<file path="config.mk">
export PLATFORM = asap7
export DESIGN_NAME = sw_req_gen
export DESIGN_NICKNAME = d
export VERILOG_FILES = /design/src/rtl/osc_pkg.sv /design/src/rtl/btn_debounce.sv /design/src/rtl/sw_req_gen.sv
export SDC_FILE = /design/constraint.sdc
export NUM_CORES = 1
export LEC_CHECK = 0
export BUFFER_PORTS_ARGS = -buffer_cell BUFx2_ASAP7_75t_R
export CORE_ASPECT_RATIO = 1.2
export CORE_UTILIZATION = 30
export CORNER = TC
export DETAILED_ROUTE_END_ITERATION = 16
export PLACE_DENSITY_LB_ADDON = 0.2
export SYNTH_ARGS = -nofsm -noshare
export SYNTH_HDL_FRONTEND = slang
export SYNTH_SLANG_ARGS = --single-unit
</file>
<file path="constraint.sdc">
# times in ps, capacitances in fF
create_clock -name clk -period 330 [get_ports clk]
set_input_delay 66 -clock clk [delete_from_list [all_inputs] [get_ports clk]]
set_output_delay 66 -clock clk [all_outputs]
set_load 3 [all_outputs]
</file>
<file path="src/rtl/osc_pkg.sv">
// osc_pkg: debounce state encoding and default timing constants shared by the oscillator request path
package osc_pkg;
  localparam logic [1:0] REL       = 2'd0;
  localparam logic [1:0] PRESS_CHK = 2'd1;
  localparam logic [1:0] HELD      = 2'd2;
  localparam logic [1:0] REL_CHK   = 2'd3;
  localparam int DEF_DEB_CYCLES  = 4;
  localparam int DEF_PULSE_LEN   = 1;
  localparam int DEF_AUTO_PERIOD = 8;
endpackage

</file>
<file path="src/rtl/btn_debounce.sv">
// btn_debounce: two-flop synchronizer plus press/release debounce FSM
module btn_debounce
  import osc_pkg::*;
#(
  parameter int DEB_CYCLES = DEF_DEB_CYCLES
) (
  input  logic clk,
  input  logic rst,
  input  logic btn_raw,
  output logic press_evt,
  output logic btn_state
);
  localparam logic [7:0] DEB = 8'(DEB_CYCLES);
  logic       s1;
  logic       btn_s;
  logic [1:0] st;
  logic [7:0] cnt;
  // press_evt is combinational so the request lands on the same edge that enters HELD
  always_comb begin
    press_evt = (st == PRESS_CHK) && btn_s && (cnt == DEB);
    btn_state = (st == HELD) || (st == REL_CHK);
  end
  always_ff @(posedge clk or posedge rst) begin
    if (rst) begin
      s1    <= 1'b0;
      btn_s <= 1'b0;
      st    <= REL;
      cnt   <= 8'd0;
    end else begin
      s1    <= btn_raw;
      btn_s <= s1;
      case (st)
        REL:       if (btn_s) begin st <= PRESS_CHK; cnt <= 8'd1; end
        PRESS_CHK: if (!btn_s) begin st <= REL; cnt <= 8'd0; end
                   else if (cnt == DEB) st <= HELD;
                   else cnt <= cnt + 8'd1;
        HELD:      if (!btn_s) begin st <= REL_CHK; cnt <= 8'd1; end
        REL_CHK:   if (btn_s) st <= HELD;
                   else if (cnt == DEB) begin st <= REL; cnt <= 8'd0; end
                   else cnt <= cnt + 8'd1;
        default:   st <= REL;
      endcase
    end
  end
endmodule

</file>
<file path="src/rtl/sw_req_gen.sv">
// sw_req_gen: merges debounced button presses and auto-timer ticks into registered sw_a request pulses
module sw_req_gen
  import osc_pkg::*;
#(
  parameter int DEB_CYCLES  = DEF_DEB_CYCLES,
  parameter int PULSE_LEN   = DEF_PULSE_LEN,
  parameter int AUTO_PERIOD = DEF_AUTO_PERIOD,
  parameter int CNT_W       = 8
) (
  input  logic             clk,
  input  logic             rst,
  input  logic             btn_raw,
  input  logic             auto_en,
  output logic             sw_a,
  output logic             btn_state,
  output logic             busy,
  output logic [CNT_W-1:0] sw_count
);
  localparam logic [15:0] AP_LAST = 16'(AUTO_PERIOD - 1);
  localparam logic [7:0]  PL      = 8'(PULSE_LEN);
  logic        press_evt;
  logic        auto_evt;
  logic        req;
  logic [15:0] acnt;
  logic [7:0]  pcnt;
  btn_debounce #(.DEB_CYCLES(DEB_CYCLES)) u_deb (
    .clk(clk),
    .rst(rst),
    .btn_raw(btn_raw),
    .press_evt(press_evt),
    .btn_state(btn_state)
  );
  always_comb begin
    auto_evt = auto_en && (acnt == AP_LAST);
    req      = press_evt | auto_evt;
    busy     = sw_a;
  end
  always_ff @(posedge clk or posedge rst) begin
    if (rst) acnt <= 16'd0;
    else acnt <= !auto_en ? 16'd0 : auto_evt ? 16'd0 : acnt + 16'd1;
  end
  // a request during an active pulse reloads pcnt, stretching sw_a
  always_ff @(posedge clk or posedge rst) begin
    if (rst) begin
      sw_a     <= 1'b0;
      pcnt     <= 8'd0;
      sw_count <= '0;
    end else if (req) begin
      sw_a     <= 1'b1;
      pcnt     <= PL;
      sw_count <= sw_count + 1'b1;
    end else if (pcnt != 8'd0) begin
      sw_a <= (pcnt != 8'd1);
      pcnt <= pcnt - 8'd1;
    end
  end
endmodule

</file>
# Word level (Yosys, flattened, before mapping)
# Index checks and enable logic that the tools add are counted.
# Widths: inputs -> output; s select.
[op_classes]
n_mux = 20
bitwise_logic = 1
addsub = 4
n_reduce_logical = 9
eq_ne = 12
[op_table]
columns = ["cell", "count"]
rows = [
  ["$mux 8", 8],
  ["$mux 16", 2],
  ["$pmux 8 s4", 1],
  ["$add 16x1->16 const B", 1],
  ["$add 8x1->8 const B", 2],
  ["$eq 16x3->1 const B", 1],
  ["$mux 2", 6],
  ["$eq 8x3->1 const B", 1],
  ["$ne 8x1->1 const B", 1],
  ["$pmux 2 s4", 1],
  ["$reduce_and 4->1", 2],
  ["$reduce_bool 8->1", 1],
  ["$sub 8x1->8 const B", 1],
  ["$ne 3x3->1 const B", 2],
  ["$eq 2x2->1 const B", 2],
  ["$ne 2x2->1 const B", 2],
  ["$logic_and 1x1->1", 3],
  ["$ne 3x2->1 const B", 1],
  ["$eq 2x1->1 const B", 1],
  ["$logic_not 2->1", 1],
  ["$mux 1", 2],
  ["$ne 2x1->1 const B", 1],
  ["$reduce_bool 2->1", 1],
  ["$logic_or 1x1->1", 1],
  ["$or 1x1->1", 1],
]
[totals]
out_inout_bits = 11
elab_cells = 54
in_bits = 4
ff_bits = 45

# Logic depth before layout (Yosys ltp)
# Gate-level depths: netlist of the first run.
[depth]
word_depth = 5
mapped_depth = 6
mapped_depth_nobuf = 5

# By module
# Synthesis of the first run repeated with hierarchy kept, for this count alone.
[unflattened]
cells_unflattened = 219
hier_area_um2 = 34.015
[modules_own_cells]
columns = ["mod", "cells_per_inst", "area_per_inst_um2", "instances", "seq_area_each_um2"]
rows = [
  ["sw_req_gen", 152, 23.590, 1, 12.510],
  ["btn_debounce", 67, 10.425, 1, 4.549],
]

# Worst setup path after synthesis of the first run
# Ideal clock, no wire load.
[synth_path]
path_type = "register to register"
from = "register acnt[0]"
to = "register acnt[15]"
setup_ps = 18.5
required_time_ps = 311.5
slack_ps = 17.2
arrival_time_ps = 294.3
path_stages_with_launch = 6
period_less_slack_ps = 312.8
n_path_buf = 0
path_cell_list = "DFFASRHQNx1 OR5x1 OR4x1 OR5x1 XOR2x2 AND2x4"
[synth_via]
elab_chain_cells = 4
word_cells_on_any_way = 5
cone_classes = "add/sub: 1; eq/ne: 1; mux: 2; reduce/logical: 1"
[synth_rtl]
columns = ["element", "line_no", "text"]
rows = [
  ["start: declaration", "sw_req_gen.sv:24", "logic [15:0] acnt;"],
  ["start signal: assignment", "sw_req_gen.sv:40", "else acnt <= !auto_en ? 16'd0 : auto_evt ? 16'd0 : acnt + 16'd1;"],
  ["branches (longest 2 deep; another with $add 16x1->16)", "--", ""],
  ["$mux 16 * (2 in series)", "sw_req_gen.sv:40", ""],
]
# Every way passes the cells marked *.
# A chain may end at the register's enable or synchronous reset.

# Worst setup path after layout of the first run
[layout_path]
from = "register acnt[4]"
to = "register acnt[15]"
# Same word-level chain as after synthesis.

==> results_tabular.tex, run 1 <==
\begin{tabular}{lr}
\hline
Metric & Value \\
\hline
\multicolumn{2}{l}{\textbf{Setup path}} \\
Critical register-to-register path startpoint & acnt[4]\$\_DFF\_PP0\_ \\
CP Max Fanout & 5 \\
Delay-heaviest family, CP & simple AND/OR/NAND/NOR gates \\
Endpoint arrival time on the critical path & 351 ps \\
Startpoint type of the worst setup path & flip-flop \\
Slowest cell on the critical path & DFFASRHQNx1\_ASAP7\_75t\_R \\
Worst path max stage delay & 72 ps \\
Category of the critical setup timing path & flip-flop to flip-flop \\
Buffer and inverter count on the worst path & 0 \\
Cells traversed along the worst timing path & OR5x1 -> OR4x1 -> OR5x1 -> XOR2x2 -> AND2x4 \\
Reg2Reg Setup Slack & between 20 and 25 ps \\
Req. time, crit path & 372 ps \\
Worst setup path startpoint & acnt[4]\$\_DFF\_PP0\_ \\
Critical path endpoint category & flip-flop \\
Most common cell on crit path & OR5x1\_ASAP7\_75t\_R \\
\multicolumn{2}{l}{\textbf{Synth}} \\
Post-synthesis share of cell area spent on xor and xnor gates & between 7 and 8\% \\
Main synth FF type & DFFASRHQNx1\_ASAP7\_75t\_R \\
Avg Inst Size Synth & $\sim$0.16 um\^{}2 \\
Number of different library cells in the post-synthesis netlist & 28 \\
Main combinational cell family by area after synthesis & simple AND/OR/NAND/NOR gates \\
Yosys warning total & 1 \\
Gate count of the mapped netlist & roughly 210 \\
Arithmetic-cell share of the synthesized area counting full adders, half adders and majority gates & 0\% \\
Fraction of the yosys area taken by sequential cells & a little over half \\
Cell Area, Synth & 32.76 um\^{}2 \\
Flip-flop and latch count after synthesis & between 40 and 50 \\
Share of async-settable or async-resettable flops after synthesis & between 90\% and 100\% \\
Fraction of the mapped netlist area in compound gates & roughly 8.7\% \\
Simple-gate portion of the synthesized area & 26.79\% \\
\multicolumn{2}{l}{\textbf{Die}} \\
DIE AREA & 155.2 um\^{}2 \\
Chip height & 13.45 um \\
Core area & about 110 um\^{}2 \\
Initial core utilization & between 30\% and 40\% \\
Row count & 42 \\
Count of boundary I/O pins & 15 \\
Die span in x & 11.54 um \\
\multicolumn{2}{l}{\textbf{Timing}} \\
Total Negative Setup Slacks & 0 ps \\
Count of final hold-check violations & 0 \\
Post-route minimum period & 309.7 ps \\
Layout Skew & 4.052 ps \\
Pins over their slew limit & 0 \\
Setup repair after global routing missed its margin & no \\
Slew headroom & between 30\% and 40\% \\
Part of the cycle the worst path needs & 93.86\% \\
Peak clock frequency supported by timing & between 3000 and 4000 MHz \\
Final setup viols & 0 \\
Tightest Pin Transition & approximately 200 ps \\
\multicolumn{2}{l}{\textbf{Clocking}} \\
Clock latency on the worst-skew pair & just under 60 ps \\
Buffer type at the clock tree root & BUFx4\_ASAP7\_75t\_R \\
Sinks on Clock Net & 45 \\
Maximum level of the CTS H-tree & 2 \\
CTS tree & built \\
Count of cells resized by post-cts repair & 0 \\
Number of buffers inserted during clock tree synthesis & 5 \\
Clock edge transition at the registers on the reported setup and hold paths & 27 ps \\
Maximum clock path buffer count & 2 \\
\multicolumn{2}{l}{\textbf{Power}} \\
VDD IR max & 3.911 mV \\
Total leakage power & approximately 0.028 uW \\
PwrDens & around 12,000 nW/um\^{}2 \\
\multicolumn{2}{l}{\textbf{GRT}} \\
Overall overflow remaining after global route & 0 \\
Via count of the first global-routing pass & 1,992 \\
Global-route wire length before repair & about 900 um \\
Pin count of the biggest net entering global routing & 46 \\
Total routing resource utilization after global routing & 4.388\% \\
\multicolumn{2}{l}{\textbf{Place}} \\
Routability Congestion & $\sim$0.5 \\
I/O Buffers & 14 \\
Final HPWL DP & around 390 um \\
\multicolumn{2}{l}{\textbf{Flow run}} \\
Max-cap check violation count & 0 \\
\multicolumn{2}{l}{\textbf{Layout}} \\
Post-layout util & between 30\% and 40\% \\
Number of nets in the final layout & $\sim$290 \\
Commonest cells after routing, fill and taps aside & DFFASRHQNx1\_ASAP7\_75t\_R, TIEHIx1\_ASAP7\_75t\_R, INVx1\_ASAP7\_75t\_R \\
Post-synthesis to final-layout area growth & 21.45\% \\
Antenna diode instance count & 0 \\
Share of post-route cells with drive strength above 1 & 30.18\% \\
\multicolumn{2}{l}{\textbf{Detailed routing}} \\
DRC & 0 \\
Post-route ant nets & 0 \\
Amount of wire on M3 after detailed routing & roughly 290 um \\
Drt pass-1 iters & 3 \\
Final routed wire length divided by cell count & $\sim$1.4 um \\
Via density per instance & 5.667 \\
M4 routed wirelength & 21 um \\
Total wirelength of the detailed-routed design & 528 um \\
Initial DRC Count & between 60 and 70 \\
M2 wire length & approximately 210 um \\
Vias after detailed routing & approximately 2.1k \\
\multicolumn{2}{l}{\textbf{Hold path}} \\
Startpoint of the tightest hold check path & btn\_raw \\
Path type of the worst min-delay path & input pin to flip-flop \\
\multicolumn{2}{l}{\textbf{Status}} \\
Outcome & finished, final reports clean \\
\hline
\end{tabular}
## metrics by stage
| stage | hold WS [ps] | instances | power (uW) | cell area [um^2] | worst slack (ps) |
|---|---|---|---|---|---|
| after floorplan | 46.63 | 253 | 358.6 | 34.69 | 17.16 |
| after global placement | 49.08 | 360 | 392.9 | 38.96 | 24.62 |
| after detailed placement | 49.30 | 360 | 393.5 | 38.96 | 21.53 |
| after CTS | 3.192 | 368 | 481.5 | 39.72 | 20.18 |
| after global routing | 17.22 | 369 | 498.0 | 39.79 | 13.78 |
| final | 21.84 | 369 | 477.3 | 39.79 | 20.25 |
## logic make-up (layout without fill, tap and decap cells)
family / Yosys count / in the layout
compound gates: 26 / 26
xor+xnor: 16 / 16
buf+inv: 28 / 60
flops: 45 / 45
other cells: 1 / 45
simple gates: 93 / 93
## cell usage after synthesis (2+ instances only)
master | number | area [um^2]
AND2x2_ASAP7_75t_R | 14 | 1.225
AND3x1_ASAP7_75t_R | 19 | 1.662
AND4x1_ASAP7_75t_R | 13 | 1.327
AND5x1_ASAP7_75t_R | 3 | 0.3499
AO21x1_ASAP7_75t_R | 5 | 0.4374
AOI21x1_ASAP7_75t_R | 3 | 0.3499
BUFx2_ASAP7_75t_R | 4 | 0.2916
DFFASRHQNx1_ASAP7_75t_R | 45 | 17.06
INVx1_ASAP7_75t_R | 22 | 0.9623
NAND2x1_ASAP7_75t_R | 13 | 1.137
NAND3x1_ASAP7_75t_R | 2 | 0.3208
NOR2x1_ASAP7_75t_R | 7 | 0.6124
OA211x2_ASAP7_75t_R | 3 | 0.3499
OA21x2_ASAP7_75t_R | 7 | 0.7144
OAI21x1_ASAP7_75t_R | 5 | 0.5832
OR2x2_ASAP7_75t_R | 6 | 0.5249
OR3x1_ASAP7_75t_R | 7 | 0.6124
OR4x1_ASAP7_75t_R | 5 | 0.5103
OR5x1_ASAP7_75t_R | 3 | 0.3499
XNOR2x2_ASAP7_75t_R | 8 | 1.283
XOR2x2_ASAP7_75t_R | 8 | 1.283
## what timing repair did
action,4_1_cts,5_1_grt
endpoints found under the hold margin,0,1
hold buffers,0,1
setup buffers,0,0
## state kept, by name, summed over array words and instances (netlist names)
signal	cells
u_deb.cnt	8
u_deb.st	2
busy	1
u_deb.btn_s	1
u_deb.s1	1
pcnt	8
acnt	16
sw_count	8
## path summary, 6_finish.rpt
check | to | depth (start not counted)
min | u_deb.s1$_DFF_PP0_ | 2
max | acnt[15]$_DFF_PP0_ | 5
max reg2reg | acnt[15]$_DFF_PP0_ | 5
max in group asynchronous | u_deb.cnt[0]$_DFFE_PP0P_ | 2
min reg2reg | u_deb.btn_s$_DFF_PP0_ | 1
min in group asynchronous | u_deb.s1$_DFF_PP0_ | 2
## routing by layer
metal	global-route usage (%)	part of all wire [%]
M2	8.882	39
M5	1.393	2.5
M3	9.539	54
M6	0	0
M7	0	0
M4	1.460	4.0
## power breakdown
group	internal (uW)	switching [uW]	leakage, uW
logic	92.1	90.7	0.0193
clock network	33.5	55.0	0.000870
registers	171	35.4	0.00736
## cell type report
cell class / count / area, um^2
Timing Repair Buffer: 29 / 2.318
Sequential cell: 45 / 17.06
Clock buffer: 6 / 0.5832
Inverter: 23 / 1.035
Fill cell: 534 / 67.99
Tie cell: 45 / 1.968
Clock inverter: 2 / 0.1750
Tap cell: 84 / 2.449
Multi-Input combinational cell: 135 / 14.20
Note: power is estimated with default switching activity, not from simulation.
==> run 2, diff against run 1 <==
--- a/config.mk
+++ b/config.mk
@@ -6,6 +6,8 @@
 export NUM_CORES = 1
 export LEC_CHECK = 0
 export BUFFER_PORTS_ARGS = -buffer_cell BUFx2_ASAP7_75t_R
+export CELL_PAD_IN_SITES_DETAIL_PLACEMENT = 0
+export CELL_PAD_IN_SITES_GLOBAL_PLACEMENT = 1
 export CORE_ASPECT_RATIO = 1.2
 export CORE_UTILIZATION = 30
 export CORNER = TC
==> run 2 against run 1 <==
Die area stayed put; power hardly changed; clock skew increased by 0.38 ps; cell count is 1.1% lower; critical endpoint unchanged; wire length grew 4.0%; via count decreased by 1.6%; clock power rose by 1%; utilization decreased by 0.32 points.
==> results_tabular.tex, run 2 (synthesized netlist as in run 1, its figures left out) <==
\begin{tabular}{lr}
\hline
Metric & Value \\
\hline
\multicolumn{2}{l}{\textbf{Timing}} \\
Tightest Pin Transition & 199.4 ps \\
Total Negative Setup Slacks & 0 ps \\
Worst setup slack after layout & $\sim$17 ps \\
Pins over their slew limit & 0 \\
Slew headroom & 37.68\% \\
Final setup viols & 0 \\
Peak clock frequency supported by timing & around 3200 MHz \\
Layout Skew & 4.434 ps \\
Setup repair after global routing missed its margin & no \\
Count of final hold-check violations & 0 \\
Part of the cycle the worst path needs & 94.81\% \\
Post-route minimum period & between 300 and 400 ps \\
\multicolumn{2}{l}{\textbf{Setup path}} \\
Critical path endpoint category & flip-flop \\
Capture point of the critical path & acnt[15]\$\_DFF\_PP0\_ \\
Worst setup path startpoint & acnt[0]\$\_DFF\_PP0\_ \\
Category of the critical setup timing path & flip-flop to flip-flop \\
Worst-case reg-to-reg path depth & 5 \\
Critical register-to-register path startpoint & acnt[0]\$\_DFF\_PP0\_ \\
Startpoint type of the worst setup path & flip-flop \\
Req. time, crit path & about 370 ps \\
Endpoint arrival time on the critical path & 355 ps \\
Reg2Reg Setup Slack & about 17 ps \\
Reg-to-Reg End & acnt[15]\$\_DFF\_PP0\_ \\
CP Max Fanout & 5 \\
\multicolumn{2}{l}{\textbf{GRT}} \\
Via count of the first global-routing pass & between 2k and 2.5k \\
Pin count of the biggest net entering global routing & 46 \\
Global-route wire length before repair & between 900 and 1000 um \\
Total routing resource utilization after global routing & roughly 4.6\% \\
Overall overflow remaining after global route & 0 \\
\multicolumn{2}{l}{\textbf{Layout}} \\
Antenna diode instance count & 0 \\
Post-synthesis to final-layout area growth & 20.38\% \\
Commonest cells after routing, fill and taps aside & DFFASRHQNx1\_ASAP7\_75t\_R, TIEHIx1\_ASAP7\_75t\_R, INVx1\_ASAP7\_75t\_R \\
Post-route non-filler standard cell count & between 300 and 400 \\
Number of nets in the final layout & 284 \\
Max reg flops & 16 \\
Top reg by flops & acnt \\
Share of post-route cells with drive strength above 1 & 29.18\% \\
\multicolumn{2}{l}{\textbf{Detailed routing}} \\
Final routed wire length divided by cell count & about 1.5 um \\
Drt pass-1 iters & 2 \\
M4 routed wirelength & 21 um \\
DRC & 0 \\
Initial DRC Count & 28 \\
Vias after detailed routing & 2,058 \\
Total wirelength of the detailed-routed design & 549 um \\
Amount of wire on M3 after detailed routing & $\sim$290 um \\
M2 wire length & 216 um \\
Post-route ant nets & 0 \\
Via density per instance & 5.638 \\
\multicolumn{2}{l}{\textbf{Place}} \\
Pre-CTS setup slack & roughly 19 ps \\
Routability Congestion & between 0.5 and 0.6 \\
Final HPWL DP & 392.3 um \\
Placed insts & 356 \\
I/O Buffers & 14 \\
\multicolumn{2}{l}{\textbf{Die}} \\
Die span in x & between 10 and 15 um \\
Core area & $\sim$110 um\^{}2 \\
Chip height & 13.45 um \\
DIE AREA & roughly 160 um\^{}2 \\
Count of boundary I/O pins & 15 \\
Row count & 42 \\
Initial core utilization & between 30 and 40\% \\
\multicolumn{2}{l}{\textbf{Status}} \\
Outcome & finished, final reports clean \\
\multicolumn{2}{l}{\textbf{Flow run}} \\
Max-cap check violation count & 0 \\
\multicolumn{2}{l}{\textbf{Power}} \\
Pwr Total & about 480 uW \\
PwrDens & 12,090 nW/um\^{}2 \\
Total leakage power & about 0.027 uW \\
VDD IR max & 3.686 mV \\
\multicolumn{2}{l}{\textbf{Clocking}} \\
Count of cells resized by post-cts repair & 0 \\
Setup fix buffers added after clock tree synthesis & 0 \\
Clock edge transition at the registers on the reported setup and hold paths & about 27 ps \\
Sinks on Clock Net & 45 \\
Maximum clock path buffer count & 2 \\
Number of buffers inserted during clock tree synthesis & 5 \\
Maximum level of the CTS H-tree & 2 \\
CTS tree & built \\
Clock latency on the worst-skew pair & about 59 ps \\
Buffer type at the clock tree root & BUFx4\_ASAP7\_75t\_R \\
Hold-fix buffers, CTS & 0 \\
\multicolumn{2}{l}{\textbf{Hold path}} \\
Path type of the worst min-delay path & input pin to flip-flop \\
\hline
\end{tabular}
## run 2: how the worst min path moves through the flow
stage / startpoint / endpoint / slack [ps] / cells past startpoint
after global placement: u_deb.s1$_DFF_PP0_ / u_deb.btn_s$_DFF_PP0_ / 51 / 1
after global routing: btn_raw / u_deb.s1$_DFF_PP0_ / 17 / 2
after detailed placement: u_deb.s1$_DFF_PP0_ / u_deb.btn_s$_DFF_PP0_ / 50 / 1
after CTS: btn_raw / u_deb.s1$_DFF_PP0_ / 2 / 1
final: btn_raw / u_deb.s1$_DFF_PP0_ / 21 / 2
after floorplan: u_deb.s1$_DFF_PP0_ / u_deb.btn_s$_DFF_PP0_ / 47 / 1
## run 2: power by group
group	internal, uW	total, uW	switching [uW]
Clock	33.5	89.6	56.1
Combinational	91.4	181	89.9
Sequential	170	206	35.6
## run 2: per-stage QoR
stage	util (%)	hold slack (ps)	cell area [um^2]
2_1_floorplan	-	46.63	34.69
3_5_place_dp	35.82	49.80	38.61
5_1_grt	36.59	16.95	39.44
4_1_cts	36.53	1.700	39.37
3_3_place_gp	35.82	51.14	38.61
6_report	36.59	20.93	39.44
## run 2: metal layers
layer / share of wire (%) / track usage (%)
M7: 0 / 0
M6: 0 / 0
M5: 3.1 / 1.635
M4: 3.8 / 1.460
M3: 54 / 9.618
M2: 39 / 9.636
## run 2: layout make-up
class	instances	area, um^2
inverters	23	1.035
clock buffers	6	0.5832
repair buffers	25	1.968
clock inverters	2	0.1750
fillers	545	68.34
well taps	84	2.449
tie cells	45	1.968
multi-input cells	135	14.20
flip-flops and latches	45	17.06
## run 2: critical path: stages, from the launching register on
cell and delay (ps):
DFFASRHQNx1_ASAP7_75t_R 79, OR5x1_ASAP7_75t_R 62, OR4x1_ASAP7_75t_R 46, OR5x1_ASAP7_75t_R 54
XOR2x2_ASAP7_75t_R 38, AND2x4_ASAP7_75t_R 18
